<file path="config.mk">
export PLATFORM = ihp-sg13g2
export DESIGN_NAME = ula_seq
export DESIGN_NICKNAME = d
export VERILOG_FILES = /design/src/rtl/ula_seq.sv
export SDC_FILE = /design/constraint.sdc
export NUM_CORES = 1
export LEC_CHECK = 0
export ABC_CLOCK_PERIOD_IN_PS = 3270
export BUFFER_PORTS_ARGS = -buffer_cell sg13g2_buf_2
export CAP_MARGIN = 20
export CORE_MARGIN = 20
export CORE_UTILIZATION = 67
export CTS_CLUSTER_SIZE = 5
export DETAILED_ROUTE_END_ITERATION = 8
export PLACE_DENSITY = 0.89
export SLEW_MARGIN = 20
export SYNTH_ARGS = -nofsm -noshare
export SYNTH_HDL_FRONTEND = slang
export SYNTH_SLANG_ARGS = --single-unit
</file>
<file path="constraint.sdc">
create_clock -name clock -period 3.27 [get_ports clock]
set_clock_uncertainty 0.05 [all_clocks]
set_input_delay 0.1635 -clock clock [delete_from_list [all_inputs] [get_ports clock]]
set_output_delay 0.1635 -clock clock [all_outputs]
set_load 0.1 [all_outputs]
</file>
<file path="src/rtl/ula_seq.sv">
// ula_seq: multi-cycle ALU with a start/busy/done handshake and registered result and flags.
// The optional iterative multiplier is built only when ULA_MUL_EN is defined.
// Without it, opcode 011 behaves as reserved: result 0, carry 0, single cycle.
//
// Handshake: `start` is sampled on a rising edge only while busy=0. That edge captures
// OpSelect/A/Ry. `busy` stays high until the result is written. `done` pulses for one
// cycle with result/flags valid. `start` may be high in the done cycle to chain ops.
module ula_seq #(
  parameter int WIDTH = 16,
  parameter int SHW   = 4
) (
  input  logic             clock,
  input  logic             reset,
  input  logic             start,
  input  logic [2:0]       OpSelect,
  input  logic [WIDTH-1:0] A,
  input  logic [WIDTH-1:0] Ry,
  output logic             busy,
  output logic             done,
  output logic [WIDTH-1:0] result,
  output logic             zero,
  output logic             negative,
  output logic             carry,
  output logic [1:0]       state_dbg
);

  localparam int CW = SHW + 1;

  typedef enum logic [1:0] {IDLE = 2'd0, EXEC = 2'd1, DONE = 2'd2} state_t;

  state_t           state, state_nx;
  logic [2:0]       op_r;
  logic [WIDTH-1:0] a_r, b_r;
  logic [CW-1:0]    cnt;
  logic [CW-1:0]    steps;
  logic [SHW-1:0]   shamt;
  logic             multi;
  logic             accept;
  logic [WIDTH-1:0] res_c;
  logic             cy_c;
`ifdef ULA_MUL_EN
  logic [2*WIDTH-1:0] prod;
  logic [WIDTH:0]     hi_sum;
`endif

  assign shamt     = Ry[SHW-1:0];
  assign accept    = start && (state == IDLE);
  assign busy      = (state != IDLE);
  assign state_dbg = state;

  // Decide whether the requested op needs iteration, and how many steps it needs.
  always_comb begin
    multi = 1'b0;
    steps = '0;
    case (OpSelect)
`ifdef ULA_MUL_EN
      3'b011: begin
        multi = 1'b1;
        steps = CW'(WIDTH);
      end
`endif
      3'b101, 3'b110: begin
        multi = (shamt != '0);
        steps = {1'b0, shamt};
      end
      default: begin
        multi = 1'b0;
        steps = '0;
      end
    endcase
  end

  // State register.
  always_ff @(posedge clock or posedge reset) begin
    if (reset) state <= IDLE;
    else       state <= state_nx;
  end

  // Next-state logic. DONE is the write-back cycle; the done pulse follows it.
  always_comb begin
    state_nx = state;
    case (state)
      IDLE:    if (start) state_nx = multi ? EXEC : DONE;
      EXEC:    if (cnt == CW'(1)) state_nx = DONE;
      DONE:    state_nx = IDLE;
      default: state_nx = IDLE;
    endcase
  end

`ifdef ULA_MUL_EN
  // One shift-add step: add the multiplicand to the high half when the current multiplier bit is set.
  assign hi_sum = {1'b0, prod[2*WIDTH-1:WIDTH]} + (prod[0] ? {1'b0, a_r} : '0);
`endif

  // Final result and carry from the captured operands or the iteration registers.
  always_comb begin
    res_c = '0;
    cy_c  = 1'b0;
    case (op_r)
      3'b000:         {cy_c, res_c} = {1'b0, a_r} + {1'b0, b_r};
      3'b001:         {cy_c, res_c} = {1'b0, a_r} - {1'b0, b_r};
      3'b010:         res_c = ~(a_r & b_r);
`ifdef ULA_MUL_EN
      3'b011: begin
        res_c = prod[WIDTH-1:0];
        cy_c  = |prod[2*WIDTH-1:WIDTH];
      end
`endif
      3'b100:         res_c = a_r;
      3'b101, 3'b110: res_c = a_r;
      default: begin
        res_c = '0;
        cy_c  = 1'b0;
      end
    endcase
  end

  // Operand capture, per-step iteration, and registered result/flags at write-back.
  always_ff @(posedge clock or posedge reset) begin
    if (reset) begin
      op_r     <= '0;
      a_r      <= '0;
      b_r      <= '0;
      cnt      <= '0;
      done     <= 1'b0;
      result   <= '0;
      zero     <= 1'b1;
      negative <= 1'b0;
      carry    <= 1'b0;
`ifdef ULA_MUL_EN
      prod     <= '0;
`endif
    end else begin
      done <= 1'b0;
      if (accept) begin
        op_r <= OpSelect;
        a_r  <= A;
        b_r  <= Ry;
        cnt  <= steps;
`ifdef ULA_MUL_EN
        prod <= {{WIDTH{1'b0}}, Ry};
`endif
      end
      if (state == EXEC) begin
        cnt <= cnt - CW'(1);
        case (op_r)
          3'b101:  a_r <= a_r << 1;
          3'b110:  a_r <= a_r >> 1;
`ifdef ULA_MUL_EN
          3'b011:  prod <= {hi_sum, prod[WIDTH-1:1]};
`endif
          default: a_r <= a_r;
        endcase
      end
      if (state == DONE) begin
        result   <= res_c;
        zero     <= (res_c == '0);
        negative <= res_c[WIDTH-1];
        carry    <= cy_c;
        done     <= 1'b1;
      end
    end
  end

endmodule

</file>
==> results of run 1 <==
==> cells in the mapped netlist (24+ instances only) <==
cell / instances / area share (%)
dfrbpq_1: 61 / 28
mux2_1: 31 / 5.3
nand2b_1: 27 / 2.3
inv_1: 37 / 1.9
o21ai_1: 81 / 6.9
nand3_1: 34 / 2.9
buf_1: 67 / 4.6
nand2_1: 123 / 8.4
a21oi_1: 76 / 6.5
nor2_1: 69 / 4.7
a22oi_1: 24 / 2.4
a221oi_1: 26 / 3.5
nor2b_1: 24 / 2.0
==> worst max-delay path: stages, from the launching register on <==
cell and delay [ns]:
dfrbpq_1 0.20, buf_1 0.16, inv_1 0.07, a221oi_1 0.34, nor2_2 0.18, a221oi_1 0.36, nand3b_1 0.15, nand3_1 0.21
mux2_1 0.18, a221oi_1 0.19, nand4_1 0.16, nor4_2 0.16, a22oi_1 0.07
==> worst max path at each step <==
| stage | startpoint | endpoint | slack (ns) |
|---|---|---|---|
| CTS | a_r[2]$_DFFE_PP0P_ | zero$_DFFE_PP1P_ | 0.76 |
| global placement | a_r[2]$_DFFE_PP0P_ | zero$_DFFE_PP1P_ | 0.89 |
| finish | a_r[2]$_DFFE_PP0P_ | zero$_DFFE_PP1P_ | 0.67 |
| detailed placement | a_r[2]$_DFFE_PP0P_ | zero$_DFFE_PP1P_ | 0.78 |
| floorplan | b_r[1]$_DFFE_PP0P_ | zero$_DFFE_PP1P_ | 1.24 |
| global route | a_r[2]$_DFFE_PP0P_ | zero$_DFFE_PP1P_ | 0.50 |
==> cells by family (layout without fill, tap and decap cells) <==
kind of cell              Yosys count  after routing  share of synthesized area (%)
buffers and inverters             121            227                           8.86
DFF                                61             61                           28.1
AOI/OAI and AO/OA                 223            223                           21.3
muxes                              31             31                           5.29
and+or+nand+nor                   409            409                           34.4
xor gates and xnor gates           15             15                           2.05
==> cell type report <==
type	count	area, sq um
Timing Repair Buffer	170	1640
Multi-Input combinational cell	678	6700
Inverter	37	201
Clock inverter	3	16.3
Sequential cell	61	2990
Clock buffer	17	392
Fill cell	655	3270
==> metrics by stage <==
| step | hold slack, ns | utilization, % | cells |
|---|---|---|---|
| 5_1_grt | 0.00978 | 78.5 | 966 |
| 3_3_place_gp | 0.221 | 72.3 | 913 |
| 2_1_floorplan | 0.217 | - | 860 |
| 6_report | 0.0210 | 78.5 | 966 |
| 4_1_cts | 0.00439 | 78.3 | 964 |
| 3_5_place_dp | 0.231 | 72.3 | 913 |
==> power breakdown <==
part | internal, mW | total [mW] | switching [mW]
Sequential | 1.51 | 1.76 | 0.256
Combinational | 1.39 | 4.04 | 2.65
Clock | 0.371 | 0.600 | 0.229
Total | 3.27 | 6.40 | 3.13
==> flip-flops by register name, indices dropped and copies added, names as in the netlist <==
name,cells
a_r,16
b_r,16
result,16
cnt,5
op_r,3
state_dbg,2
carry,1
done,1
zero,1
==> metal layers <==
| layer | track usage, % | wire (microns) | part of all wire [%] | vias to the layer above |
|---|---|---|---|---|
| Metal3 | 17.8 | 10700 | 41 | 545 |
| Metal1 | - | - | - | 3260 |
| Metal2 | 33.6 | 12600 | 48 | 3197 |
| Metal5 | 0 | 61 | 0.23 | - |
| Metal4 | 1.66 | 3010 | 11 | 18 |
==> metrics.md, run 1 <==
| Metric | Value |
|---|---|
| Post-Place Worst Slack | between 0.7 and 0.8 ns |
| Crit Path Max Fanout | 8 |
| Cells on worst reg2reg path | 12 |
| Worst slew pin tran | 0.416 ns |
| Final hold viol count | 0 |
| Setup bufs post-CTS | 0 |
| Reg clk slew, reported paths | around 0.030 ns |
| Reg2reg setup slack | 0.67 ns |
| Max-fanout violation count | 1 |
| Post-route ant nets | 0 |
| Number of global-route vias before repair | between 6k and 7k |
| Post-DP Area | around 11000 sq um |
| # rows | 32 |
| RR Endpoint | zero$_DFFE_PP1P_ |
| Clock latency on the worst-skew pair | ~0.34 ns |
| Via-to-Cell Ratio | about 7.3 |
| GRT Util Overall | between 10% and 20% |
| Status | finished, violations left |
| Period utilization | approximately four fifths |
| Clock sinks | between 60 and 70 |
| GRT overflow | 0 |
| Slew headroom | 83.4% |
| Fin area | 11900 sq um |
| TritonCTS buffer count | 17 |
| Top_reg_cell synth | dfrbpq_1 |
| Min-delay src | A[4] |
| Most common library cell in the layout ignoring fill and taps | nand2_1 |
| Nets | between 1k and 1.5k |
| Netlist cell types | 36 |
| Setup_tns | 0 ns |
| CTS Buffer Depth | 2 |
| MaxCap Viol Count | 0 |
| DPL Wire Length | 19900 microns |
| Power per Cell Area | ~540 nW/um^2 |
| H-tree Lvls | 4 |
| Failing checks | max-fanout violations |
| Initial core utilization | a little over two thirds |
| Final min period | 2.60 ns |
| Leak | 285 nW |
| Die Y-Extent | about 170 microns |
| CP startpoint kind | register |
| Ratio of cells with drive above 1 in the final layout | a little under 9% |
| TritonRoute pass-1 iters | 5 |
| Area growth, synth to finish | 12.3% |
| Seq/Total Area, Yosys | 28.1% |
| N_diodes | 0 |
| Core Area | about 15000 sq um |
| Peak VDD IR | just over 0.008 V |
| Worst setup margin | 0.670 ns |
| Worst R2R Start | a_r[2]$_DFFE_PP0P_ |
| First-pass GRT wire length | 42000 microns |
| Gpl congestion | around 0.52 |
| Final wirelength | around 26000 microns |
| Avg Inst Size Synth | between 10 and 15 sq um |
| Tapcells | 0 |
| Maximum clock frequency | 0.385 GHz |
| Hold Crit Class | in2reg |
| Synth Register Bits | between 60 and 70 |
| Arr. time, crit path | roughly 2.8 ns |
| Port Buffers | 60 |
| Syn Nets | ~900 |
| Vias | 7020 |
| Final setup viols | 0 |
| Residual DRC | 0 |
| CTS resizes | 0 |
| Commonest cells after routing, fill and taps aside | nand2_1, o21ai_1, buf_1 |
| Initial DRC Count | around 780 |
| Root buf cell | buf_4 |
| Tot Pwr | between 6 and 7 mW |
| Crit path required time | 3.43 ns |
| Largest net degree at the start of global routing | 17 |
| Hold path endpoint | a_r[4]$_DFFE_PP0P_ |
| Hold buffers post-CTS | 31 |
| Antenna violations before repair | 0 |
| DIE WIDTH | around 170 microns |
| Ports | between 60 and 70 |
| Average wire per standard cell | around 27 microns |
| Synth warnings | 1 |
| Hold path cells | 3 |
| Max Transition Viols Final | 0 |
| DIE AREA | 27600 sq um |
| CTS tree | done |
| Mapped cell area | ~11000 sq um |
| RSZ-0062 raised after global routing | false |
| Crit Path Category | reg2reg |
| Mapped Cells | 860 |
| Critical path endpoint category | register |
No activity file was read; power rests on OpenSTA's default activity.
==> run 2, diff against run 1 <==
ABC_CLOCK_PERIOD_IN_PS = 2400   (was 3270)
CORE_UTILIZATION = 62   (was 67)
PLACE_DENSITY = 0.83   (was 0.89)
clock period = 2.4 ns   (was 3.27 ns; I/O delays follow)
==> metrics.md, run 2 (synthesis gave the netlist of run 1 again) <==
| Metric | Value |
|---|---|
| Clock sinks | 61 (unchanged) |
| Worst slew pin tran | 0.430 ns (+0.0139 ns) |
| Final hold viol count | 0 (unchanged) |
| Number of global-route vias before repair | 6508 (+0.79%) |
| Critical path endpoint category | register |
| Status | finished, violations left |
| Initial DRC Count | 512 (-35%) |
| Ratio of cells with drive above 1 in the final layout | 10.2% (+1.4 points) |
| Fin cells | 986 (+2.1%) |
| Hold Crit Class | in2reg |
| Gpl congestion | 0.571 (+9.2%) |
| Initial core utilization | 65.3% (-4.6 points) |
| Residual DRC | 0 (unchanged) |
| DIE WIDTH | 171 microns (+3.0%) |
| Biggest regs | a_r: 16 flops, b_r: 16 flops, result: 16 flops |
| Port Buffers | 60 (unchanged) |
| H-tree Lvls | 4 (unchanged) |
| Peak VDD IR | 0.0106 V (+31%) |
| Nets | 1023 (+2.0%) |
| Failing checks | max-fanout violations |
| Clock power frac | 9.3% (about the same) |
| # rows | 33 (+3.1%) |
| Vias | 7068 (+0.68%) |
| Leak | 336 nW (+18%) |
| Die Y-Extent | 171 microns (+3.0%) |
| Hold slack | 0.0459 ns (+0.0249 ns) |
| Power per Cell Area | 729 nW/um^2 (+36%) |
| CTS tree | done |
| Clock latency on the worst-skew pair | 0.33 ns (about the same) |
| TritonRoute pass-1 iters | 5 (unchanged) |
| Via-to-Cell Ratio | 7.17 (-1.4%) |
| Core Area | 16300 sq um (+7.1%) |
| Crit Path Category | reg2reg |
| GRT overflow | 0 (unchanged) |
| Maximum clock frequency | 0.425 GHz (+10%) |
| Power share of the combinational group | 63.3% (+0.2 points) |
| P_int | 4.54 mW (+39%) |
| Critical path cell sequence | nor2b_1 -> a221oi_1 -> buf_2 -> nor2_2 -> a221oi_1 -> nand3b_1 -> nand3_1 -> buf_1 -> and4_1 -> a221oi_1 -> nand4_1 -> nor4_2 -> a22oi_1 |
| Switch Pwr | 4.31 mW (+38%) |
| DPL Wire Length | 20500 microns (+2.9%) |
| Final min period | 2.36 ns (-0.244 ns) |
| First-pass GRT wire length | 42400 microns (+0.98%) |
| CP most frequent cell | a221oi_1 |
| Post-DP Area | 11100 sq um (+0.82%) |
| Average wire per standard cell | 27.2 microns (-0.51%) |
| Crit Path Max Fanout | 7 (-1) |
| Arr. time, crit path | 2.51 ns (-0.25 ns) |
| Ports | 61 (unchanged) |
| Crit path max-delay family | simple AND/OR/NAND/NOR gates |
| Area growth, synth to finish | 14.3% |
| TritonCTS buffer count | 17 (unchanged) |
| Max-fanout violation count | 1 (unchanged) |
| Largest net degree at the start of global routing | 17 (unchanged) |
| Max Transition Viols Final | 0 (unchanged) |
| Fin area | 12200 sq um (+1.7%) |
| Post-route ant nets | 0 (unchanged) |
| Register share of total power | 27.4% (about the same) |
| CP peak stage delay | 0.38 ns (+0.02 ns) |
| N_diodes | 0 (unchanged) |
| Crit path required time | 2.55 ns (-0.88 ns) |
| Sw frac | 48.7% (-0.20 points) |
| DIE AREA | 29200 sq um (+6.1%) |
| Placed instance count | 924 (+1.2%) |
| MaxCap Viol Count | 0 (unchanged) |
| CTS Buffer Depth | 2 (unchanged) |
| Reg clk slew, reported paths | 0.03 ns (about the same) |
| Most common library cell in the layout ignoring fill and taps | nand2_1 |
| Antenna violations before repair | 0 (unchanged) |
| CP Buf/Inv Count | 2 (unchanged) |
| Final wirelength | 26800 microns (+1.5%) |
| Final setup viols | 0 (unchanged) |
| Period utilization | 98.1% (+19 points) |
| Slew headroom | 82.8% (-0.55 points) |
| Commonest cells after routing, fill and taps aside | nand2_1, buf_1, o21ai_1 |
| Root buf cell | buf_4 |
| Tapcells | 0 (unchanged) |
| Setup_tns | 0 ns (unchanged) |
| CP max-delay cell | a221oi_1 |
| GRT Util Overall | 12.5% (-0.19 points) |
| CP startpoint kind | register |
-- run 2: cell count changes in the layout (fill, tap and decap cells not counted) --
cell           previous run  this run
buf_1                    77        84
nor2_2                    1         2
dlygate4sd3_1            33        35
a21oi_1                  76        74
dfrbpq_2                  0         1
nor3_2                    1         2
buf_2                    60        71
a21oi_2                   2         4
dfrbpq_1                 61        60
nor3_1                   17        16
nor2_1                   69        68
-- run 2: final cells by class --
class | instances | area, sq um
repair buffers | 190 | 1830
flip-flops and latches | 61 | 2990
fillers | 761 | 4140
multi-input cells | 678 | 6730
clock buffers | 17 | 392
clock inverters | 3 | 16.3
inverters | 37 | 201
-- run 2: repair_timing --
action                                 CTS  global route
hold buffers                            35             0
setup buffers                            1             6
pin swaps                                0             5
gates resized for setup                  0             6
endpoints found under the hold margin   38             0
setup endpoints to repair                1             4
-- run 2: stage by stage --
stage | setup WS (ns) | power, mW | util [%]
6_report | 0.0445 | 8.86 | 74.6
5_1_grt | -0.0535 | 9.38 | 74.6
4_1_cts | 0.0157 | 8.64 | 74.1
3_5_place_dp | 0.0149 | 7.73 | 68.1
3_3_place_gp | 0.173 | 7.55 | 68.1
2_1_floorplan | 0.371 | 6.59 | -
-- run 2: path summary, 6_finish.rpt --
check                                  startpoint                  endpoint  slack (ns)  cells after the start
min in group asynchronous                   reset       a_r[13]$_DFFE_PP0P_        0.10                      2
min reg2reg                result[11]$_DFFE_PP0P_    result[11]$_DFFE_PP0P_        0.23                      2
min                                         start  state_dbg[1]$_DFFE_PP0P_        0.05                      3
max in group asynchronous                   reset        b_r[9]$_DFFE_PP0P_        1.67                      4
max                            a_r[0]$_DFFE_PP0P_          zero$_DFFE_PP1P_        0.04                     13
max reg2reg                    a_r[0]$_DFFE_PP0P_          zero$_DFFE_PP1P_        0.04                     13
-- run 2: power by group through the flow --
| stage | clock, mW | combinational (mW) | sequential [mW] |
|---|---|---|---|
| 2_1_floorplan | 0 | 3.90 | 2.69 |
| 3_3_place_gp | 0 | 5.15 | 2.40 |
| 3_5_place_dp | 0 | 5.31 | 2.42 |
| 4_1_cts | 0.834 | 5.39 | 2.41 |
| 5_1_grt | 0.886 | 6.02 | 2.48 |
| 6_report | 0.822 | 5.61 | 2.43 |
-- run 2: per-layer routing --
metal | track usage [%] | wire [microns]
Metal2 | 32.5 | 12700
Metal5 | 0 | 95
Metal3 | 18.4 | 11200
Metal4 | 1.10 | 2830
-- run 2: worst register-to-register path, stage by stage, from the launching register on --
cell      delay (ns)
dfrbpq_1        0.27
nor2b_1         0.08
a221oi_1        0.18
buf_2           0.16
nor2_2          0.05
a221oi_1        0.38
nand3b_1        0.16
nand3_1         0.12
buf_1           0.12
and4_1          0.10
a221oi_1        0.14
nand4_1         0.17
nor4_2          0.16
a22oi_1         0.08
==> run 3, diff against run 2 <==
CELL_PAD_IN_SITES_DETAIL_PLACEMENT = 1   (was not set)
CELL_PAD_IN_SITES_GLOBAL_PLACEMENT = 1   (was not set)
CORE_UTILIZATION = 47   (was 62)
PLACE_DENSITY = not set   (was 0.83)
PLACE_DENSITY_LB_ADDON = 0.1   (was not set)
==> metrics.md, run 3 (synthesis gave the netlist of run 1 again) <==
| Metric | Value |
|---|---|
| CTS Buffer Depth | 2 (unchanged) |
| Final wirelength | 29900 microns (+12%) |
| Area growth, synth to finish | 18.4% |
| Crit path required time | 2.52 ns (-0.03 ns) |
| Post-route ant nets | 0 (unchanged) |
| Final hold viol count | 0 (unchanged) |
| # rows | 39 (+18%) |
| DIE WIDTH | 190 microns (+11%) |
| TritonRoute pass-1 iters | 5 (unchanged) |
| Slew headroom | 81.4% (-1.5 points) |
| Average wire per standard cell | 29.9 microns (+10%) |
| H-tree Lvls | 4 (unchanged) |
| Status | finished, violations left |
| Antenna violations before repair | 0 (unchanged) |
| Ratio of cells with drive above 1 in the final layout | 10.1% (-0.13 points) |
| Max Transition Viols Final | 0 (unchanged) |
| CP startpoint kind | register |
| Hold slack | 0.00525 ns (-0.0407 ns) |
| Worst R2R Start | a_r[2]$_DFFE_PP0P_ |
| Tapcells | 0 (unchanged) |
| MaxCap Viol Count | 0 (unchanged) |
| Post-Route Utilization | 56.9% (-18 points) |
| Ports | 61 (unchanged) |
| Arr. time, crit path | 2.41 ns (-0.10 ns) |
| Reg2reg setup slack | 0.11 ns (+0.07 ns) |
| Hold Crit Class | in2reg |
| Critical path cell sequence | buf_2 -> nor2b_2 -> a21o_1 -> a21o_1 -> nand3_1 -> mux2_1 -> o21ai_1 -> a221oi_1 -> buf_2 -> and4_1 -> nand3_1 -> nor4_2 -> a22oi_1 |
| Port Buffers | 60 (unchanged) |
| GRT overflow | 0 (unchanged) |
| Commonest cells after routing, fill and taps aside | nand2_1, buf_1, o21ai_1 |
| Clock latency on the worst-skew pair | 0.30 ns (-0.03 ns) |
| Cells on worst reg2reg path | 13 (unchanged) |
| Core Area | 22100 sq um (+36%) |
| Residual DRC | 0 (unchanged) |
| Hold path cells | 3 (unchanged) |
| Max-fanout violation count | 1 (unchanged) |
| Final min period | 2.29 ns (-0.0651 ns) |
| Gpl congestion | 0.532 (-6.9%) |
| Min-delay src | A[7] |
| DPL Wire Length | 23600 microns (+15%) |
| DIE AREA | 36300 sq um (+24%) |
| CP max-delay cell | dfrbpq_1 |
| CP peak stage delay | 0.25 ns (-0.13 ns) |
| Failing checks | max-fanout violations |
| Number of global-route vias before repair | 6767 (+4.0%) |
| Clock sinks | 61 (unchanged) |
| Placed instance count | 938 (+1.5%) |
| Fin cells | 999 (+1.3%) |
| Vias | 6711 (-5.1%) |
| Maximum clock frequency | 0.437 GHz (+2.8%) |
| TritonCTS buffer count | 17 (unchanged) |
| Final setup viols | 0 (unchanged) |
| Most common library cell in the layout ignoring fill and taps | nand2_1 |
| Nets | 1036 (+1.3%) |
| Critical path endpoint category | register |
| Die Y-Extent | 190 microns (+11%) |
| Worst slew pin tran | 0.467 ns (+0.0364 ns) |
| First-pass GRT wire length | 46400 microns (+9.6%) |
| Crit Path Category | reg2reg |
| Via-to-Cell Ratio | 6.72 (-6.3%) |
| Biggest regs | a_r: 16 flops, b_r: 16 flops, result: 16 flops |
| Root buf cell | buf_8 |
| RR Endpoint | zero$_DFFE_PP1P_ |
| GRT Util Overall | 11.0% (-1.5 points) |
| Reg clk slew, reported paths | 0.03 ns (about the same) |
| CTS tree | done |
| Crit Path Max Fanout | 7 (unchanged) |
| Initial DRC Count | 423 (-17%) |
| Initial core utilization | 48.0% (-17 points) |
| Hold path endpoint | a_r[7]$_DFFE_PP0P_ |
| Period utilization | 95.4% (-2.7 points) |
| N_diodes | 0 (unchanged) |
| Largest net degree at the start of global routing | 17 (unchanged) |
==> run 3: cell count changes in the layout (fill, tap and decap cells not counted), moves of 2 or more <==
cell	previous run	this run
nor4_2	1	3
buf_16	0	16
nor4_1	13	11
buf_8	16	1
dlygate4sd3_1	35	32
buf_1	84	100
==> run 3: through the flow <==
stage | cell area (sq um) | worst slack, ns | setup TNS [ns]
5_1_grt | 12600 | -0.00922 | -0.0147
4_1_cts | 12500 | 0.0498 | 0
2_1_floorplan | 10600 | 0.371 | 0
6_report | 12600 | 0.110 | 0
3_3_place_gp | 11200 | 0.0780 | 0
3_5_place_dp | 11200 | -0.0224 | -0.0224
==> run 3: how the worst max path moves through the flow <==
stage / start / to / depth (start not counted)
2_1_floorplan: b_r[1]$_DFFE_PP0P_ / zero$_DFFE_PP1P_ / 15
3_3_place_gp: a_r[1]$_DFFE_PP0P_ / zero$_DFFE_PP1P_ / 12
3_5_place_dp: a_r[1]$_DFFE_PP0P_ / zero$_DFFE_PP1P_ / 12
4_1_cts: a_r[6]$_DFFE_PP0P_ / result[14]$_DFFE_PP0P_ / 13
5_1_grt: a_r[4]$_DFFE_PP0P_ / result[14]$_DFFE_PP0P_ / 13
6_report: a_r[2]$_DFFE_PP0P_ / zero$_DFFE_PP1P_ / 13
==> run 3: area by class of cell <==
class | instances | area [sq um]
Clock buffer | 17 | 749
Clock inverter | 3 | 16.3
Fill cell | 1599 | 9550
Inverter | 37 | 201
Multi-Input combinational cell | 678 | 6740
Sequential cell | 61 | 2990
Timing Repair Buffer | 203 | 1900
==> run 3: timing repair <==
action / in CTS / in global routing
hold buffers: 32 / 0
endpoints found under the hold margin: 35 / 0
gates resized for setup: 0 / 8
setup endpoints to repair: 1 / 5
pin swaps: 1 / 3
setup buffers: 2 / 7
==> run 3: per-layer routing <==
metal | wire, microns | track usage (%) | up-vias | part of all wire (%)
Metal5 | 34 | 0 | - | 0.11
Metal4 | 1300 | 0.223 | 3 | 4.4
Metal3 | 12500 | 16.8 | 205 | 42
Metal2 | 16000 | 28.6 | 3174 | 54
Metal1 | - | - | 3329 | -
==> run 3: worst max-delay path, delay by kind of cell (launching register included) <==
kind	cells	cell delay [ns]
flops	1	0.25
buf+inv	2	0.26
simple gates	5	0.81
mux	1	0.18
compound gates	5	0.62
Power of run 3 is left out: the tool's default activity adds up to more than one toggle a clock period on the data nets, which glitch-free logic cannot reach.
